File: src/rtl/clkdiv_frac_mash_pkg.sv
// Shared mode encodings and correction select for the fractional clock divider.
// Pure definitions; no timing or flow-control behaviour.
package clkdiv_frac_mash_pkg;

    typedef enum logic [1:0] {
        MODE_INT    = 2'd0,
        MODE_DS1    = 2'd1,
        MODE_MASH11 = 2'd2,
        MODE_RSVD   = 2'd3
    } mode_e;

    // Reserved encoding falls into the default arm and behaves as integer-only.
    function automatic logic signed [2:0] corr_sel(input logic [1:0] mode,
                                                   input logic c1, input logic c2,
                                                   input logic c2d);
        case (mode)
            MODE_DS1:    corr_sel = $signed({2'b00, c1});
            MODE_MASH11: corr_sel = $signed({2'b00, c1}) + $signed({2'b00, c2})
                                  - $signed({2'b00, c2d});
            default:     corr_sel = 3'sd0;
        endcase
    endfunction

endpackage

File: src/rtl/clkdiv_frac_mash_if.sv
// Configuration and divided-clock outputs of the fractional divider.
// Outputs are registered; there is no backpressure on this bundle.
interface clkdiv_frac_mash_if #(
    parameter int W_DIV_INT  = 16,
    parameter int W_DIV_FRAC = 8
);
    logic                  en;
    logic [W_DIV_INT-1:0]  div_int;
    logic [W_DIV_FRAC-1:0] div_frac;
    logic [1:0]            mode;
    logic                  clk_en;
    logic                  clk_out;
    logic [W_DIV_INT:0]    period;

    modport master (output en, div_int, div_frac, mode,
                    input  clk_en, clk_out, period);
    modport slave  (input  en, div_int, div_frac, mode,
                    output clk_en, clk_out, period);
endinterface

File: src/rtl/clkdiv_dsm_mash11.sv
// First-order / MASH 1-1 fractional accumulators; corr uses carries from the previous step.
// corr is combinational from registered carries; state advances only on step, no backpressure.
module clkdiv_dsm_mash11
    import clkdiv_frac_mash_pkg::*;
#(
    parameter int W_DIV_FRAC = 8
) (
    input  logic                  clk,
    input  logic                  rst_n,
    input  logic                  clr,
    input  logic                  step,
    input  logic [W_DIV_FRAC-1:0] frac,
    input  logic [1:0]            mode,
    output logic signed [2:0]     corr
);
    logic [W_DIV_FRAC-1:0] r_acc1;
    logic [W_DIV_FRAC-1:0] r_acc2;
    logic                  r_c1_q;
    logic                  r_c2_q;
    logic                  r_c2_qq;
    logic [W_DIV_FRAC:0]   w_sum1;
    logic [W_DIV_FRAC:0]   w_sum2;
    logic                  w_mash;

    assign w_sum1 = {1'b0, r_acc1} + {1'b0, frac};
    assign w_sum2 = {1'b0, r_acc2} + {1'b0, w_sum1[W_DIV_FRAC-1:0]};
    assign w_mash = (mode == MODE_MASH11);
    assign corr   = corr_sel(mode, r_c1_q, r_c2_q, r_c2_qq);

    always_ff @(posedge clk or negedge rst_n) begin
        if (!rst_n) begin
            r_acc1  <= '0;
            r_acc2  <= '0;
            r_c1_q  <= 1'b0;
            r_c2_q  <= 1'b0;
            r_c2_qq <= 1'b0;
        end else if (clr) begin
            r_acc1  <= '0;
            r_acc2  <= '0;
            r_c1_q  <= 1'b0;
            r_c2_q  <= 1'b0;
            r_c2_qq <= 1'b0;
        end else if (step) begin
            r_acc1  <= w_sum1[W_DIV_FRAC-1:0];
            r_acc2  <= w_sum2[W_DIV_FRAC-1:0];
            r_c1_q  <= w_sum1[W_DIV_FRAC];
            // Second-stage carry history only exists in MASH mode.
            r_c2_q  <= w_mash ? w_sum2[W_DIV_FRAC] : 1'b0;
            r_c2_qq <= w_mash ? r_c2_q : 1'b0;
        end
    end
endmodule

File: src/rtl/clkdiv_frac_mash.sv
// Fractional-N clock divider producing a clk_en pulse and a square wave at div_int + div_frac/2^F.
// clk_en one cycle after each reload; settings are sampled only at reloads; no backpressure.
module clkdiv_frac_mash
    import clkdiv_frac_mash_pkg::*;
#(
    parameter int W_DIV_INT  = 16,
    parameter int W_DIV_FRAC = 8
) (
    input  logic              clk,
    input  logic              rst_n,
    clkdiv_frac_mash_if.slave bus
);
    localparam logic [W_DIV_INT:0]   CTR_ONE = {{W_DIV_INT{1'b0}}, 1'b1};
    localparam logic [W_DIV_INT-1:0] INT_ONE = {{(W_DIV_INT-1){1'b0}}, 1'b1};
    localparam logic signed [W_DIV_INT+1:0] P_MIN = {{(W_DIV_INT+1){1'b0}}, 1'b1};
    localparam logic signed [W_DIV_INT+1:0] P_MAX = {1'b0, {(W_DIV_INT+1){1'b1}}};

    logic [W_DIV_INT:0]    r_ctr;
    logic [W_DIV_INT:0]    r_period;
    logic                  r_clk_en;
    logic                  r_clk_out;
    logic [W_DIV_INT-1:0]  r_sh_int;
    logic [W_DIV_FRAC-1:0] r_sh_frac;
    logic [1:0]            r_sh_mode;

    logic                  w_reload;
    logic                  w_hold;
    logic [W_DIV_INT-1:0]  w_int_sel;
    logic [W_DIV_FRAC-1:0] w_frac_sel;
    logic [1:0]            w_mode_sel;
    logic signed [2:0]     w_corr;
    logic signed [W_DIV_INT+1:0] w_p_raw;
    logic [W_DIV_INT:0]    w_p;
    logic [W_DIV_INT:0]    w_ctr_nxt;
    logic [W_DIV_INT:0]    w_per_nxt;

    // On a reload the live inputs are what gets captured, so the new period uses them directly.
    assign w_reload   = bus.en && (r_ctr == CTR_ONE);
    assign w_int_sel  = w_reload ? bus.div_int  : r_sh_int;
    assign w_frac_sel = w_reload ? bus.div_frac : r_sh_frac;
    assign w_mode_sel = w_reload ? bus.mode     : r_sh_mode;
    assign w_hold     = (w_int_sel <= INT_ONE);

    clkdiv_dsm_mash11 #(.W_DIV_FRAC(W_DIV_FRAC)) u_dsm (
        .clk   (clk),
        .rst_n (rst_n),
        .clr   (!bus.en || (w_reload && w_hold)),
        .step  (w_reload),
        .frac  (w_frac_sel),
        .mode  (w_mode_sel),
        .corr  (w_corr)
    );

    assign w_p_raw = $signed({2'b00, w_int_sel})
                   + $signed({{(W_DIV_INT-1){w_corr[2]}}, w_corr});

    always_comb begin
        w_p = w_p_raw[W_DIV_INT:0];
        if (w_hold || (w_p_raw < P_MIN)) begin
            w_p = CTR_ONE;
        end else if (w_p_raw > P_MAX) begin
            w_p = P_MAX[W_DIV_INT:0];
        end
    end

    always_comb begin
        w_ctr_nxt = r_ctr - CTR_ONE;
        w_per_nxt = r_period;
        if (w_reload) begin
            w_ctr_nxt = w_p;
            w_per_nxt = w_p;
        end
    end

    always_ff @(posedge clk or negedge rst_n) begin
        if (!rst_n) begin
            r_ctr     <= CTR_ONE;
            r_period  <= CTR_ONE;
            r_clk_en  <= 1'b0;
            r_clk_out <= 1'b0;
            r_sh_int  <= '0;
            r_sh_frac <= '0;
            r_sh_mode <= '0;
        end else if (!bus.en) begin
            r_ctr     <= CTR_ONE;
            r_clk_en  <= 1'b0;
            r_clk_out <= 1'b0;
        end else begin
            r_ctr     <= w_ctr_nxt;
            r_period  <= w_per_nxt;
            r_clk_en  <= w_reload;
            // High while the count is in the upper half: ceil(P/2) cycles from the pulse.
            r_clk_out <= (w_ctr_nxt > (w_per_nxt >> 1));
            if (w_reload) begin
                r_sh_int  <= bus.div_int;
                r_sh_frac <= bus.div_frac;
                r_sh_mode <= bus.mode;
            end
        end
    end

    assign bus.clk_en  = r_clk_en;
    assign bus.clk_out = r_clk_out;
    assign bus.period  = r_period;
endmodule

File: src/flat_wrapper.sv
// flat-port wrapper written by rule: the top's interface ports become plain ports
module clkdiv_frac_mash_flat import clkdiv_frac_mash_pkg::*;
#(
    parameter int W_DIV_INT  = 16,
    parameter int W_DIV_FRAC = 8
)
  (clk, rst_n, bus_en, bus_div_int, bus_div_frac, bus_mode, bus_clk_en, bus_clk_out, bus_period);
  clkdiv_frac_mash_if #(.W_DIV_INT(W_DIV_INT), .W_DIV_FRAC(W_DIV_FRAC)) bus_i ();
  input  logic clk;
  input  logic rst_n;
  input wire logic [$bits(bus_i.en)-1:0] bus_en;
  input wire logic [$bits(bus_i.div_int)-1:0] bus_div_int;
  input wire logic [$bits(bus_i.div_frac)-1:0] bus_div_frac;
  input wire logic [$bits(bus_i.mode)-1:0] bus_mode;
  output wire logic [$bits(bus_i.clk_en)-1:0] bus_clk_en;
  output wire logic [$bits(bus_i.clk_out)-1:0] bus_clk_out;
  output wire logic [$bits(bus_i.period)-1:0] bus_period;
  assign bus_i.en = bus_en;
  assign bus_i.div_int = bus_div_int;
  assign bus_i.div_frac = bus_div_frac;
  assign bus_i.mode = bus_mode;
  assign bus_clk_en = bus_i.clk_en;
  assign bus_clk_out = bus_i.clk_out;
  assign bus_period = bus_i.period;
  clkdiv_frac_mash #(.W_DIV_INT(W_DIV_INT), .W_DIV_FRAC(W_DIV_FRAC)) u_core (.clk(clk), .rst_n(rst_n), .bus(bus_i));
endmodule
File: config.mk
export PLATFORM = ihp-sg13g2
export DESIGN_NAME = clkdiv_frac_mash_flat
export DESIGN_NICKNAME = d
export VERILOG_FILES = /design/src/rtl/clkdiv_frac_mash_pkg.sv /design/src/rtl/clkdiv_frac_mash_if.sv /design/src/rtl/clkdiv_dsm_mash11.sv /design/src/rtl/clkdiv_frac_mash.sv /design/src/flat_wrapper.sv
export SDC_FILE = /design/constraint.sdc
export NUM_CORES = 1
export LEC_CHECK = 0
export BUFFER_PORTS_ARGS = -buffer_cell sg13g2_buf_2
export CAP_MARGIN = 40
export CORE_ASPECT_RATIO = 0.7
export CORE_UTILIZATION = 60
export DETAILED_ROUTE_END_ITERATION = 6
export PLACE_DENSITY = 0.81
export SLEW_MARGIN = 20
export SYNTH_ARGS = -nofsm -noshare
export SYNTH_HDL_FRONTEND = slang
export SYNTH_SLANG_ARGS = --single-unit
File: constraint.sdc
create_clock -name clk -period 3.9 [get_ports clk]
set_input_delay 0.975 -clock clk [delete_from_list [all_inputs] [get_ports clk]]
set_output_delay 0.975 -clock clk [all_outputs]
set_load 0.01 [all_outputs]
File: ihp-sg13g2_excerpts/config.mk
# From ihp-sg13g2/config.mk (excerpt)
# A value set with ?= is a default, which the design's own settings replace.
export DONT_USE_CELLS += \
sg13g2_lgcp_1 \
sg13g2_sighold \
sg13g2_slgcp_1 \
sg13g2_dfrbp_2
export IO_PLACER_V ?= Metal2
export IO_PLACER_H ?= Metal3
export MIN_ROUTING_LAYER    ?= Metal2
export MAX_ROUTING_LAYER    ?= Metal5
File: ihp-sg13g2_excerpts/tech.lef
# From ihp-sg13g2/lef/sg13g2_tech.lef (excerpt)
LAYER Metal2
  TYPE ROUTING ;
  DIRECTION VERTICAL ;
  PITCH 0.48 ;
  WIDTH 0.20 ;
END Metal2
LAYER Metal3
  TYPE ROUTING ;
  DIRECTION HORIZONTAL ;
  PITCH 0.42 ;
  WIDTH 0.20 ;
END Metal3
LAYER Metal4
  TYPE ROUTING ;
  DIRECTION VERTICAL ;
  PITCH 0.48 ;
  WIDTH 0.20 ;
END Metal4
LAYER Metal5
  TYPE ROUTING ;
  DIRECTION HORIZONTAL ;
  PITCH 0.42 ;
  WIDTH 0.20 ;
END Metal5
# From ihp-sg13g2/lef/sg13g2_stdcell.lef (excerpt)
SITE CoreSite
  CLASS CORE ;
  SIZE 0.48 BY 3.78 ;
END CoreSite
File: ihp-sg13g2_excerpts/setRC.tcl
# From ihp-sg13g2/setRC.tcl (excerpt)
# Resistance in kohm and capacitance in pF, per um of wire. Final timing uses extracted values instead.
set_layer_rc -layer Metal2 -resistance 2.53519E-03 -capacitance 1.69121E-04
set_layer_rc -layer Metal3 -resistance 1.54329E-03 -capacitance 1.82832E-04
set_layer_rc -layer Metal4 -resistance 6.31424E-04 -capacitance 1.66454E-04
set_layer_rc -layer Metal5 -resistance 6.84051E-04 -capacitance 8.57431E-05
set_wire_rc -signal -resistance 2.07259E-03 -capacitance 1.73072E-04
set_wire_rc -clock -resistance 2.48603E-03 -capacitance 1.44812E-04
File: ihp-sg13g2_excerpts/cells.lib
/* An excerpt, not the whole library; the values are those that the flow read. It holds, for a
   selection of cell families, the type with the most total area after synthesis of run 1. Some
   cells of the worst setup path after layout of run 1 are included. Delay tables are given for some
   arcs of that path, cut to the rows and columns near its slews and loads. Everything else is left
   out. */
/* ihp-sg13g2/lib/sg13g2_stdcell_typ_1p20V_25C.lib */
library (sg13g2_stdcell_typ_1p20V_25C) {
  delay_model : table_lookup;
  capacitive_load_unit (1,pf);
  leakage_power_unit : "1pW";
  time_unit : "1ns";
  voltage_unit : "1V";
  nom_temperature : 25;
  nom_voltage : 1.2;
  operating_conditions (sg13g2_stdcell_typ_1p20V_25C) {
    process : 1;
    temperature : 25;
    voltage : 1.2;
  }
  lu_table_template (TIMING_DELAY_7x7ds1) {
    variable_1 : input_net_transition;
    variable_2 : total_output_net_capacitance;
  }
  cell (sg13g2_a21oi_1) {
    area : 9.072;
    pin (Y) {
      direction : "output";
      function : "!((A1*A2)+B1)";
      timing () {
        related_pin : "A1";
        timing_sense : negative_unate;
        timing_type : combinational;
        cell_fall (TIMING_DELAY_7x7ds1) {
          index_1 ("0.0186, 0.0966");
          index_2 ("0.001, 0.0234, 0.039");
          values ( \
            "0.0394872, 0.134277, 0.198303", \
            "0.0686326, 0.176287, 0.240891" \
          );
        }
      }
    }
    pin (A1) {
      direction : "input";
      capacitance : 0.00301392;
    }
    pin (A2) {
      direction : "input";
      capacitance : 0.00304949;
    }
    pin (B1) {
      direction : "input";
      capacitance : 0.00287829;
    }
  }
  cell (sg13g2_and4_1) {
    area : 14.5152;
    pin (X) {
      direction : "output";
      function : "(A*B*C*D)";
      timing () {
        related_pin : "B";
        timing_sense : positive_unate;
        timing_type : combinational;
        cell_rise (TIMING_DELAY_7x7ds1) {
          index_1 ("0.3294, 0.6408");
          index_2 ("0.001, 0.0234, 0.039");
          values ( \
            "0.217087, 0.304998, 0.350972", \
            "0.270831, 0.3647, 0.411112" \
          );
        }
      }
    }
    pin (A) {
      direction : "input";
      capacitance : 0.00236977;
    }
    pin (B) {
      direction : "input";
      capacitance : 0.00249579;
    }
    pin (C) {
      direction : "input";
      capacitance : 0.00249119;
    }
    pin (D) {
      direction : "input";
      capacitance : 0.00249915;
    }
  }
  cell (sg13g2_buf_4) {
    area : 14.5152;
    pin (X) {
      direction : "output";
      function : "A";
      timing () {
        related_pin : "A";
        timing_sense : positive_unate;
        timing_type : combinational;
        cell_fall (TIMING_DELAY_7x7ds1) {
          index_1 ("0.0966, 0.174");
          index_2 ("0.001, 0.0936");
          values ( \
            "0.0998451, 0.165055", \
            "0.124525, 0.191821" \
          );
        }
      }
    }
    pin (A) {
      direction : "input";
      capacitance : 0.00370215;
    }
  }
  cell (sg13g2_dfrbpq_1) {
    area : 48.9888;
    cell_leakage_power : 510.516;
    pin (Q) {
      direction : "output";
      function : "IQ";
    }
    pin (CLK) {
      direction : "input";
      capacitance : 0.00276968;
    }
    pin (D) {
      direction : "input";
      capacitance : 0.00141962;
    }
    pin (RESET_B) {
      direction : "input";
      capacitance : 0.00508666;
    }
    ff (IQ,IQN) {
      clear : "RESET_B'";
      clocked_on : "CLK";
      next_state : "D";
    }
  }
  cell (sg13g2_nand2_1) {
    area : 7.2576;
    cell_leakage_power : 81.2456;
    pin (Y) {
      direction : "output";
      function : "!(A*B)";
    }
    pin (A) {
      direction : "input";
      capacitance : 0.00288593;
    }
    pin (B) {
      direction : "input";
      capacitance : 0.00297812;
    }
  }
  cell (sg13g2_nand3_1) {
    area : 9.072;
    pin (Y) {
      direction : "output";
      function : "!(A*B*C)";
      timing () {
        related_pin : "C";
        timing_sense : negative_unate;
        timing_type : combinational;
        cell_rise (TIMING_DELAY_7x7ds1) {
          index_1 ("0.0186, 0.0966");
          index_2 ("0.001, 0.0234");
          values ( \
            "0.0313866, 0.0958941", \
            "0.0617536, 0.139592" \
          );
        }
      }
    }
    pin (A) {
      direction : "input";
      capacitance : 0.00287977;
    }
    pin (B) {
      direction : "input";
      capacitance : 0.00300949;
    }
    pin (C) {
      direction : "input";
      capacitance : 0.00297917;
    }
  }
  cell (sg13g2_o21ai_1) {
    area : 9.072;
    cell_leakage_power : 126.64;
    pin (Y) {
      direction : "output";
      function : "!((A1+A2)*B1)";
    }
    pin (A1) {
      direction : "input";
      capacitance : 0.00337155;
    }
    pin (A2) {
      direction : "input";
      capacitance : 0.0033406;
    }
    pin (B1) {
      direction : "input";
      capacitance : 0.00320963;
    }
  }
}
# The excerpt's cells in the synthesized netlist of run 1
[synth_cell_usage]
columns = ["lib_cell", "n", "total_area_um2"]
rows = [
  ["dfrbpq_1", 81, 3968.1],
  ["nand2_1", 91, 660.4],
  ["o21ai_1", 68, 616.9],
  ["a21oi_1", 51, 462.7],
  ["nand3_1", 34, 308.4],
  ["and4_1", 8, 116.1],
  ["buf_4", 3, 43.5],
  ["types not in the excerpt (27)", 420, 4386.7],
  ["all cells", 756, 10562.9],
]

# Cell delays on the worst setup path of the routed design of run 1
# Extracted parasitics: loads include the wires, and delays are computed at the effective capacitance, not at the whole load.
[layout_launch]
path_kind = "input to register"
input_arrival_ns = 0.9750
[layout_path_arcs]
columns = ["lib_cell", "pins", "edge_in_out", "wire_delay_in_ns", "in_slew_ns", "fanout", "load_pF", "arc_delay_ns", "t_out_ns"]
rows = [
  ["buf_2", "A to X", "fall to fall", 0.0001, 0.0001, 7, 0.0360, 0.0984, 1.0735],
  ["or3_1", "A to X", "fall to fall", 0.0013, 0.0670, 4, 0.0218, 0.2191, 1.2939],
  ["nor4_1", "D to Y", "fall to rise", 0.0003, 0.0939, 4, 0.0191, 0.3133, 1.6075],
  ["and4_1", "B to X", "rise to rise", 0.0002, 0.3654, 3, 0.0166, 0.2849, 1.8927],
  ["nor2_1", "A to Y", "rise to fall", 0.0002, 0.0954, 5, 0.0418, 0.1655, 2.0584],
  ["buf_4", "A to X", "fall to fall", 0.0005, 0.1411, 8, 0.0395, 0.1413, 2.2002],
  ["nand2b_1", "B to Y", "fall to rise", 0.0007, 0.0468, 1, 0.0063, 0.0523, 2.2533],
  ["mux2_1", "A0 to X", "rise to rise", 0.0001, 0.0437, 6, 0.0278, 0.1706, 2.4240],
  ["nand2_1", "A to Y", "rise to fall", 0.0005, 0.1221, 4, 0.0174, 0.1451, 2.5696],
  ["or4_1", "C to X", "fall to fall", 0.0002, 0.1243, 1, 0.0054, 0.2168, 2.7867],
  ["nand3_1", "C to Y", "fall to rise", 0.0000, 0.0490, 2, 0.0211, 0.1054, 2.8922],
  ["nand4_1", "D to Y", "rise to fall", 0.0008, 0.1054, 1, 0.0059, 0.1504, 3.0434],
  ["nor3_1", "C to Y", "fall to rise", 0.0001, 0.1028, 1, 0.0053, 0.1211, 3.1646],
  ["o21ai_1", "A2 to Y", "rise to fall", 0.0001, 0.1134, 1, 0.0049, 0.0845, 3.2492],
  ["nand3b_1", "B to Y", "fall to rise", 0.0000, 0.0557, 3, 0.0183, 0.0974, 3.3466],
  ["a21oi_1", "A1 to Y", "rise to fall", 0.0005, 0.0962, 1, 0.0038, 0.0817, 3.4288],
  ["a221oi_1", "A1 to Y", "fall to rise", 0.0000, 0.0572, 1, 0.0061, 0.1663, 3.5951],
  ["a22oi_1", "A2 to Y", "rise to fall", 0.0001, 0.1424, 1, 0.0032, 0.1014, 3.6966],
  ["nand2b_1", "A_N to Y", "fall to fall", 0.0000, 0.0586, 1, 0.0036, 0.0905, 3.7872],
]
[layout_path_end]
arrival_ns = 3.7872
t_required_ns = 4.0771
slack_ns = 0.2899

==> qor.csv, run 1 <==
stage,metric,value,unit
outcome,status,"complete, but fails checks",
outcome,violations,max-fanout violations,
yosys,synth_area_leader_cell,dfrbpq_1,
min_path,hp-class,register to register,
worst_setup_path,rr_worst_depth,17,
floorplan,num_rows,28,
clock_tree,cts_hold_buf,0,
worst_setup_path,reg2reg_to,u_core.bus.clk_out$_DFF_PN0_,
power_and_ir_drop,power.leakage,0.377,uW
sta,hold-worst-slack,0.287,ns
worst_setup_path,endpoint_kind,register,
worst_setup_path,crit_path_start_kind,input pin,
clock_tree,clkTransAtPathRegs,0.03,ns
power_and_ir_drop,ir_drop,0.00958,V
floorplan,pin_count,48,
global_route,grt_first_pass_wirelength,38600,um
floorplan,die-area,0.0283,mm2
worst_setup_path,cp_max_fo,8,
min_path,hold_depth,2,
finish,num_antenna_cells,0,
worst_setup_path,worst-path-buf-inv,2,
worst_setup_path,worstSetupPathType,input pin to register,
clock_tree,postCtsSetupBuffers,0,
worst_setup_path,crit_family,simple AND/OR/NAND/NOR gates,
power_and_ir_drop,pwr_density_cell,388,mW/mm2
sta,period_share,0.926,
detailed_routing,viasPerCell,7.17,
yosys,syn-cell-area,0.0106,mm2
worst_setup_path,crit_top_cell,nand2b_1,
detailed_routing,drtIter0Drc,435,
detailed_routing,wl,24800,um
floorplan,dieWidth,194,um
worst_setup_path,critPathMaxStageDelay,0.31,ns
global_route,grt_usage,0.117,
sta,final.setup_skew,0.00667,ns
global_route,grt_start_max_net_pins,17,
yosys,ys_seq_area_frac,0.376,
yosys,synth_nets,785,
detailed_routing,wl_metal3,11800,um
worst_setup_path,reg2reg_slack,0.62,ns
sta,finalHoldViolCount,0,
placed_design,io_buffers,47,
clock_tree,cts-root-buf,buf_8,
sta,rsz0062_at_grt,false,
detailed_routing,metal2_length,10800,um
yosys,yosys_warnings,1,
placed_design,place_congestion,0.537,
clock_tree,cts_resized,0,
detailed_routing,ant_nets,0,
sta,drv_fanout,1,
min_path,hold_start,u_core.u_dsm.r_acc2[1]$_DFFE_PN0P_,
worst_setup_path,required,4.08,ns
sta,clock.fmax,277,MHz
detailed_routing,drc_errors,0,
clock_tree,clock-sinks,81,
yosys,syn-instance-count,756,
job,cap_violations,0,
worst_setup_path,rr_startpoint,u_core.r_ctr[2]$_DFF_PN0_,
detailed_routing,routedWlPerCell,29.1,um
detailed_routing,first_pass_iters,5,
yosys,synthDistinctLibCells,34,
placed_design,preCtsSetupSlack,0.0923,ns
sta,slew_violations,0,
clock_tree,clk_latency,0.30,ns
global_route,gr-total-overflow,0,
worst_setup_path,crit_chain,buf_2 -> or3_1 -> nor4_1 -> and4_1 -> nor2_1 -> buf_4 -> nand2b_1 -> mux2_1 -> nand2_1 -> or4_1 -> nand3_1 -> nand4_1 -> nor3_1 -> o21ai_1 -> nand3b_1 -> a21oi_1 -> a221oi_1 -> a22oi_1 -> nand2b_1,
sta,tightestPinTransition,0.442,ns
global_route,grt_pass1_vias,5908,
global_route,antenna_found_initial,0,
finish,final_area,0.0119,mm2
clock_tree,cts_inserted_buffers,17,
sta,setup_tns,0,ns
yosys,synth_seq_cells,81,
worst_setup_path,crit_slowest_cell,nor4_1,
finish,finalNetCount,867,
placed_design,post-dp-hpwl,19300,um
detailed_routing,metal4_length,1730,um
finish,layout_commonest_cell,nand2_1,
floorplan,start_util,0.632,
floorplan,fp.dieH,146,um
worst_setup_path,crit_arrival,3.79,ns
clock_tree,h-tree-depth,4,
finish,layout_common_cells,"91 x nand2_1, 81 x dfrbpq_1, 68 x o21ai_1",
sta,finalSetupViolCount,0,
sta,period_minus_slack,3.61,ns
clock_tree,tritoncts,done,
yosys,synth_top_area_share,0.376,
min_path,hold_end,u_core.u_dsm.r_acc2[1]$_DFFE_PN0P_,
placed_design,post_dp_cell_area,0.0111,mm2
finish,drive_above_1_share,0.0999,
yosys,avgSynthCellArea,14.0,um2
finish,syn2layout_area_growth,12.7,%
clock_tree,cts_buffer_depth,2,
detailed_routing,vias,6105,
floorplan,n_tap_cell,0,
sta,slew_headroom,0.824,
yosys,ys_top_cells_by_area,"dfrbpq_1 38%, nand2_1 6.3%, o21ai_1 5.8%",
floorplan,core_area,0.0167,mm2
sta,fin_ws,0.290,ns
-- flip-flops by register name, summed over array words and instances, names as in the netlist --
name / flops
u_core.bus.period: 17
u_core.r_ctr: 17
u_core.r_sh_int: 16
u_core.r_sh_frac: 8
u_core.u_dsm.r_acc1: 8
u_core.u_dsm.r_acc2: 8
u_core.r_sh_mode: 2
u_core.bus.clk_en: 1
u_core.bus.clk_out: 1
u_core.u_dsm.r_c1_q: 1
u_core.u_dsm.r_c2_q: 1
u_core.u_dsm.r_c2_qq: 1
-- where the power goes --
| part | total, uW | internal (uW) | switching (uW) |
|---|---|---|---|
| Sequential | 1780 | 1600 | 180 |
| Clock | 910 | 625 | 285 |
| Combinational | 1920 | 728 | 1200 |
| Total | 4610 | 2950 | 1660 |
-- through the flow --
stage	instances	power (uW)	utilization
after floorplan	756	3120	-
after global placement	819	3550	0.663
after detailed placement	819	3640	0.663
after CTS	851	4580	0.712
after global routing	851	4870	0.712
final	851	4610	0.712
-- final cells by class --
| class | count | area [um2] |
|---|---|---|
| timing repair buffer | 105 | 862 |
| sequential | 81 | 3970 |
| fill | 779 | 4810 |
| clock inverter | 15 | 81.6 |
| multi-input combinational | 587 | 5990 |
| clock buffer | 17 | 749 |
| inverter | 46 | 250 |
-- layer usage --
| layer | GRT usage | share of wire |
|---|---|---|
| Metal2 | 0.261 | 0.44 |
| Metal3 | 0.206 | 0.48 |
| Metal4 | 0.00124 | 0.070 |
| Metal5 | 0.00315 | 0.016 |
-- synthesized netlist by cell type (all sizes together) --
master and number:
a21o 17, a21oi 57, or4 4, o21ai 68
mux2 23, dfrbpq 81, nor3 32, and2 28
nand3b 12, xor2 13, nand4 17, nor4 19
and4 8, buf 42, and3 8, xnor2 36
inv 46, nor2 45, nor2b 10, a221oi 9
nand3 34, a22oi 15, or2 11, nand2 93
nand2b 20, or3 8
-- worst register-to-register path, stage by stage (launching register included) --
cell	delay, ns
dfrbpq_1	0.21
nor4_2	0.41
and4_1	0.38
nand2_1	0.13
a21oi_1	0.12
a21o_1	0.25
nor3_1	0.10
buf_1	0.10
or2_1	0.12
a221oi_1	0.20
o21ai_1	0.11
xnor2_1	0.14
o21ai_1	0.22
nand2_1	0.20
and3_1	0.14
a221oi_1	0.17
a22oi_1	0.10
nand2b_1	0.09
-- worst max path at each step --
stage / from / to / depth (start not counted)
after floorplan: bus_en / u_core.bus.clk_out$_DFF_PN0_ / 21
after global placement: bus_div_int[3] / u_core.bus.clk_out$_DFF_PN0_ / 19
after detailed placement: bus_div_int[3] / u_core.bus.clk_out$_DFF_PN0_ / 19
after CTS: bus_div_int[3] / u_core.bus.clk_out$_DFF_PN0_ / 19
after global routing: bus_div_int[3] / u_core.bus.clk_out$_DFF_PN0_ / 19
final: bus_div_int[3] / u_core.bus.clk_out$_DFF_PN0_ / 19
-- cells by family (layout without fill, tap and decap cells) --
group | after synthesis | count (layout) | synth area share
xor+xnor | 49 | 49 | 0.0673
mux | 23 | 23 | 0.0395
flops | 81 | 81 | 0.376
buf+inv | 88 | 183 | 0.0569
simple gates | 349 | 349 | 0.302
compound gates | 166 | 166 | 0.159
Power figures use the tool's default switching activity.
==> run 2, diff against run 1 <==
--- a/config.mk
+++ b/config.mk
@@ -9,8 +9,10 @@
 export CAP_MARGIN = 40
 export CORE_ASPECT_RATIO = 0.7
 export CORE_UTILIZATION = 60
+export CTS_BUF_LIST = sg13g2_buf_16
 export DETAILED_ROUTE_END_ITERATION = 6
 export PLACE_DENSITY = 0.81
+export REMOVE_ABC_BUFFERS = 1
 export SLEW_MARGIN = 20
 export SYNTH_ARGS = -nofsm -noshare
 export SYNTH_HDL_FRONTEND = slang
==> run 2 against run 1 <==
Fmax shrank 3.2%. Combinational power barely moved. Register-to-register slack lost 0.14 ns. Clock power increased by 2.2%. Sequential share of layout area is 0.061 points lower. Largest power group unchanged. Clock-buffer cell count is the same. Critical path depth is the same. Largest cell class unchanged. Non-clock buffer count shrank 2. The run still ends with max-fanout violations unresolved.
==> qor.csv, run 2 (same netlist as run 1, synthesis figures left out) <==
stage,metric,value,unit,change
placed_design,post-dp-hpwl,19300,um,about the same
power_and_ir_drop,swShare,0.361,,+0.000885
finish,num_antenna_cells,0,,unchanged
sta,finalHoldViolCount,0,,unchanged
finish,final.fill_count,769,,-1.3%
sta,tightestPinTransition,0.429,ns,-0.0129 ns
power_and_ir_drop,power_switching,1670,uW,+0.81%
floorplan,start_util,0.632,,unchanged
worst_setup_path,required,3.99,ns,-0.09 ns
outcome,violations,max-fanout violations,,
global_route,gr-total-overflow,0,,unchanged
power_and_ir_drop,pwr_density_cell,389,mW/mm2,+0.38%
power_and_ir_drop,ir_drop,0.00679,V,-29%
outcome,status,"complete, but fails checks",,
sta,period_minus_slack,3.73,ns,+0.120 ns
power_and_ir_drop,power.leakage,0.376,uW,-0.20%
sta,fin_ws,0.170,ns,-0.120 ns
clock_tree,clock-sinks,81,,unchanged
detailed_routing,viasPerCell,7.08,,-1.3%
clock_tree,cts_hold_buf,0,,unchanged
clock_tree,cts_buffer_depth,2,,unchanged
worst_setup_path,cp_max_fo,4,,-4
sta,slew_violations,0,,unchanged
clock_tree,clk_latency,0.22,ns,-0.08 ns
worst_setup_path,endpoint_kind,register,,
floorplan,dieWidth,194,um,unchanged
floorplan,die-area,0.0283,mm2,unchanged
detailed_routing,ant_nets,0,,unchanged
global_route,grt_usage,0.117,,-0.000276
sta,rsz0062_at_grt,false,,
sta,drv_fanout,1,,unchanged
finish,syn2layout_area_growth,12.9,%,
finish,finalNetCount,865,,-0.23%
finish,drive_above_1_share,0.101,,+0.00141
placed_design,place_congestion,0.564,,+4.9%
sta,setup_tns,0,ns,unchanged
worst_setup_path,worstSetupPathType,input pin to register,,
clock_tree,clkTransAtPathRegs,0.02,ns,about the same
global_route,grt_start_max_net_pins,17,,unchanged
floorplan,fp.dieH,146,um,unchanged
finish,layout_commonest_cell,nand2_1,,
sta,period_share,0.957,,+0.0308
sta,slew_headroom,0.829,,+0.00516
power_and_ir_drop,power_frac_seq,0.384,,-0.002
floorplan,pin_count,48,,unchanged
clock_tree,cts-root-buf,buf_16,,
worst_setup_path,reg2reg_slack,0.48,ns,-0.14 ns
global_route,antenna_found_initial,0,,unchanged
placed_design,io_buffers,47,,unchanged
min_path,hp-class,register to register,,
global_route,grt_first_pass_wirelength,38200,um,-1.1%
floorplan,core_area,0.0167,mm2,unchanged
detailed_routing,first_pass_iters,5,,unchanged
finish,layout_common_cells,"91 x nand2_1, 81 x dfrbpq_1, 68 x o21ai_1",,
clock_tree,h-tree-depth,4,,unchanged
detailed_routing,routedWlPerCell,29.2,um,+0.30%
clock_tree,tritoncts,done,,
detailed_routing,wl,24800,um,about the same
floorplan,num_rows,28,,unchanged
worst_setup_path,crit_path_start_kind,input pin,,
sta,finalSetupViolCount,0,,unchanged
detailed_routing,vias,6014,,-1.5%
sta,clock.fmax,268,MHz,-3.2%
placed_design,preCtsSetupSlack,-0.149,ns,-0.241 ns
detailed_routing,drc_errors,0,,unchanged
power_and_ir_drop,power.share.clock,0.200,,+0.003
detailed_routing,drtIter0Drc,526,,+21%
worst_setup_path,crit_arrival,3.82,ns,+0.03 ns
power_and_ir_drop,combPwrFrac,0.416,,about the same
job,cap_violations,0,,unchanged
sta,final.setup_skew,0.00653,ns,-0.000139 ns
clock_tree,cts_inserted_buffers,17,,unchanged
floorplan,n_tap_cell,0,,unchanged
global_route,grt_pass1_vias,5781,,-2.1%
power_and_ir_drop,internal_power,2970,uW,+0.43%
-- run 2: cell types whose count changed in the layout (fill, tap and decap cells not counted), sizes merged --
cell / change
buf: -2
-- run 2: final timing paths --
path,startpoint,endpoint,depth (start not counted)
max in group asynchronous,rst_n,u_core.r_sh_mode[0]$_DFFE_PN0P_,4
worst max register to register,u_core.r_ctr[4]$_DFF_PN0_,u_core.bus.clk_out$_DFF_PN0_,18
min in group asynchronous,rst_n,u_core.bus.period[14]$_DFFE_PN0P_,1
worst min-delay path,u_core.u_dsm.r_acc2[1]$_DFFE_PN0P_,u_core.u_dsm.r_acc2[1]$_DFFE_PN0P_,2
worst max-delay path,bus_en,u_core.bus.clk_out$_DFF_PN0_,19
worst min register to register,u_core.u_dsm.r_acc2[1]$_DFFE_PN0P_,u_core.u_dsm.r_acc2[1]$_DFFE_PN0P_,2
-- run 2: metrics by stage --
step	cell area, um2	total power (uW)	utilization	std cells	hold slack (ns)
after floorplan	10200	3060	-	714	0.260
after global placement	11000	3550	0.659	813	0.274
after detailed placement	11000	3630	0.659	813	0.280
after CTS	11900	4590	0.710	845	0.287
after global routing	11900	4890	0.714	849	0.311
final	11900	4640	0.714	849	0.280
-- run 2: critical path: stages --
cell and delay, ns:
buf_2 0.06, nor2b_2 0.16, nand4_1 0.21, nor2_2 0.19
a221oi_1 0.13, a22oi_1 0.23, buf_1 0.14, mux2_1 0.17
xor2_1 0.12, o21ai_1 0.23, xnor2_1 0.16, nand3_1 0.16
nor4_1 0.24, a21oi_1 0.07, nand3b_1 0.10, a21oi_1 0.10
a221oi_1 0.17, a22oi_1 0.10, nand2b_1 0.10
-- run 2: power groups by stage --
stage                     Clock [uW]  Sequential, uW  Combinational, uW
after global routing             972            1810               2100
final                            930            1780               1930
after floorplan                    0            1740               1320
after detailed placement           0            1780               1850
after CTS                        938            1780               1880
after global placement             0            1770               1790
-- run 2: final cells by class --
class | count | area (um2) | area share
multi-input combinational | 587 | 6020 | 0.505
clock buffer | 17 | 771 | 0.0646
sequential | 81 | 3970 | 0.333
clock inverter | 15 | 81.6 | 0.00685
inverter | 46 | 250 | 0.0210
timing repair buffer | 103 | 836 | 0.0701
-- run 2: routing by layer --
layer   up-vias  wire length [um]  global-route usage
Metal4       31              1680             0.00139
Metal1     2864                 -                   -
Metal3      359             11600               0.203
Metal5        -               468             0.00516
Metal2     2760             11000               0.261
-- run 2: timing repair --
item,4_1_cts,5_1_grt
setup buffers,0,4
setup endpoints to repair,0,1
resized for setup,0,5
==> run 3, diff against run 2 <==
--- a/config.mk
+++ b/config.mk
@@ -5,7 +5,7 @@
 export SDC_FILE = /design/constraint.sdc
 export NUM_CORES = 1
 export LEC_CHECK = 0
-export BUFFER_PORTS_ARGS = -buffer_cell sg13g2_buf_2
+export BUFFER_PORTS_ARGS = -buffer_cell sg13g2_buf_4
 export CAP_MARGIN = 40
 export CORE_ASPECT_RATIO = 0.7
 export CORE_UTILIZATION = 60
==> constraint.sdc (replaced) <==
create_clock -name clk -period 3.9 [get_ports clk]
set_input_delay 0.975 -clock clk [delete_from_list [all_inputs] [get_ports clk]]
set_output_delay 0.975 -clock clk [all_outputs]
set_load 0.005 [all_outputs]
==> run 3 against run 2 <==
The run still ends with max-fanout violations unresolved. Power rose by 0.94%. Fmax grew 0.56%. Sequential cell count unchanged. Non-clock buffer count is 3 higher. First-iteration DRC count increased by 6.1%. Clock power is 0.5% higher. Largest power group unchanged.
==> qor.csv, run 3 (same netlist as run 1, synthesis figures left out) <==
stage,metric,value,unit,change
global_route,grt_first_pass_wirelength,39000,um,+2.1%
power_and_ir_drop,pwr_density_cell,384,mW/mm2,-1.3%
detailed_routing,first_pass_iters,6,,+1
finish,final_area,0.0122,mm2,+2.3%
clock_tree,cts-root-buf,buf_16,,
worst_setup_path,reg2reg_to,u_core.bus.clk_out$_DFF_PN0_,,
sta,slew_headroom,0.832,,+0.00268
worst_setup_path,worstSetupPathType,input pin to register,,
floorplan,core_area,0.0167,mm2,unchanged
global_route,grt_pass1_vias,5885,,+1.8%
finish,num_antenna_cells,0,,unchanged
detailed_routing,ant_nets,0,,unchanged
worst_setup_path,crit_arrival,3.81,ns,about the same
floorplan,n_tap_cell,0,,unchanged
floorplan,fp.dieH,146,um,unchanged
placed_design,preCtsSetupSlack,-0.105,ns,+0.0443 ns
power_and_ir_drop,ir_drop,0.00702,V,+3.3%
worst_setup_path,cp_max_fo,6,,+2
finish,syn2layout_area_growth,15.5,%,
placed_design,io_buffers,47,,unchanged
sta,finalSetupViolCount,0,,unchanged
detailed_routing,drtIter0Drc,558,,+6.1%
clock_tree,cts_inserted_buffers,17,,unchanged
sta,finalHoldViolCount,0,,unchanged
worst_setup_path,reg2reg_slack,0.59,ns,+0.11 ns
floorplan,num_rows,28,,unchanged
clock_tree,clk_latency,0.22,ns,about the same
sta,hold-worst-slack,0.303,ns,+0.0233 ns
detailed_routing,vias,6033,,+0.32%
detailed_routing,drc_errors,0,,unchanged
floorplan,pin_count,48,,unchanged
power_and_ir_drop,power.leakage,0.369,uW,-2.1%
min_path,hold_end,u_core.u_dsm.r_acc2[3]$_DFFE_PN0P_,,
min_path,hold_depth,1,,-1
clock_tree,clkTransAtPathRegs,0.02,ns,about the same
job,cap_violations,0,,unchanged
placed_design,place_congestion,0.525,,-6.8%
clock_tree,cts_buffer_depth,2,,unchanged
floorplan,die-area,0.0283,mm2,unchanged
outcome,violations,max-fanout violations,,
finish,final.fill_count,739,,-3.9%
placed_design,post-dp-hpwl,19600,um,+1.4%
finish,layout_common_cells,"91 x nand2_1, 81 x dfrbpq_1, 68 x o21ai_1",,
finish,utilization,0.730,,+0.0165
finish,layout_commonest_cell,nand2_1,,
floorplan,dieWidth,194,um,unchanged
global_route,grt_usage,0.119,,+0.00259
sta,period_share,0.951,,-0.00534
worst_setup_path,rr_startpoint,u_core.r_ctr[2]$_DFF_PN0_,,
sta,period_minus_slack,3.71,ns,-0.0208 ns
floorplan,start_util,0.632,,unchanged
worst_setup_path,rr_worst_depth,18,,unchanged
sta,fin_ws,0.190,ns,+0.0208 ns
min_path,hold_start,u_core.u_dsm.r_acc2[3]$_DFFE_PN0P_,,
worst_setup_path,endpoint_kind,register,,
sta,clock.fmax,270,MHz,+0.56%
sta,drv_fanout,1,,unchanged
global_route,grt_start_max_net_pins,17,,unchanged
worst_setup_path,required,4.00,ns,about the same
finish,drive_above_1_share,0.103,,+0.00199
clock_tree,clock-sinks,81,,unchanged
global_route,gr-total-overflow,0,,unchanged
detailed_routing,wl,25100,um,+1.2%
worst_setup_path,crit_path_start_kind,input pin,,
sta,rsz0062_at_grt,false,,
detailed_routing,viasPerCell,7.08,,about the same
sta,setup_tns,0,ns,unchanged
finish,finalNetCount,868,,+0.35%
sta,tightestPinTransition,0.422,ns,-0.00671 ns
clock_tree,h-tree-depth,4,,unchanged
placed_design,post_dp_cell_area,0.0113,mm2,+2.6%
clock_tree,tritoncts,done,,
sta,slew_violations,0,,unchanged
min_path,hp-class,register to register,,
outcome,status,"complete, but fails checks",,
global_route,antenna_found_initial,0,,unchanged
sta,final.setup_skew,0.00564,ns,-0.000893 ns
detailed_routing,routedWlPerCell,29.5,um,+0.85%
## run 3: worst max-delay path by stage
stage          startpoint                            to  slack, ns  cells after the start
3_3_place_gp       bus_en  u_core.bus.clk_out$_DFF_PN0_      0.009                     19
3_5_place_dp       bus_en  u_core.bus.clk_out$_DFF_PN0_      -0.10                     19
6_report           bus_en  u_core.bus.clk_out$_DFF_PN0_       0.19                     19
5_1_grt            bus_en  u_core.bus.clk_out$_DFF_PN0_      0.008                     18
2_1_floorplan      bus_en  u_core.bus.clk_out$_DFF_PN0_      -0.26                     17
4_1_cts            bus_en  u_core.bus.clk_out$_DFF_PN0_       0.13                     19
## run 3: per-stage QoR
stage / power [uW] / instances
final: 4680 / 852
after global routing: 4920 / 852
after CTS: 4630 / 848
after detailed placement: 3670 / 816
after global placement: 3580 / 816
after floorplan: 3050 / 714
## run 3: where the power goes
part / internal, uW / total [uW] / switching, uW
combinational: 768 / 1960 / 1190
sequential: 1600 / 1790 / 189
clock: 640 / 935 / 295
total: 3010 / 4680 / 1670
## run 3: layer usage
layer | wire [um] | part of all wire | track usage
Metal3 | 12200 | 0.49 | 0.213
Metal5 | 174 | 0.0069 | 0.000881
Metal2 | 11000 | 0.44 | 0.265
Metal4 | 1730 | 0.069 | 0.00278
## run 3: timing repair
item | in CTS | in global routing
setup endpoints to repair | 0 | 1
resized for setup | 0 | 3
setup buffers | 0 | 4
hold buffers | 0 | 0
## run 3: cell type report
cell class	instances	area (um2)	share of cell area
multi-input cells	587	6010	0.492
clock buffers	17	771	0.0632
flip-flops and latches	81	3970	0.325
repair buffers	106	1130	0.0923
inverters	46	250	0.0205
clock inverters	15	81.6	0.00669
## run 3: worst max-delay path, stage by stage
cell and delay [ns]:
buf_4 0.07, nor2b_1 0.21, nand4_1 0.24, nor2_2 0.16
a221oi_1 0.11, a22oi_1 0.22, buf_1 0.19, or4_1 0.12
nand4_1 0.19, or2_1 0.17, a21oi_1 0.15, o21ai_1 0.11
a21o_1 0.13, a221oi_1 0.17, nand3b_1 0.14, a21oi_1 0.08
a221oi_1 0.17, a22oi_1 0.10, nand2b_1 0.09
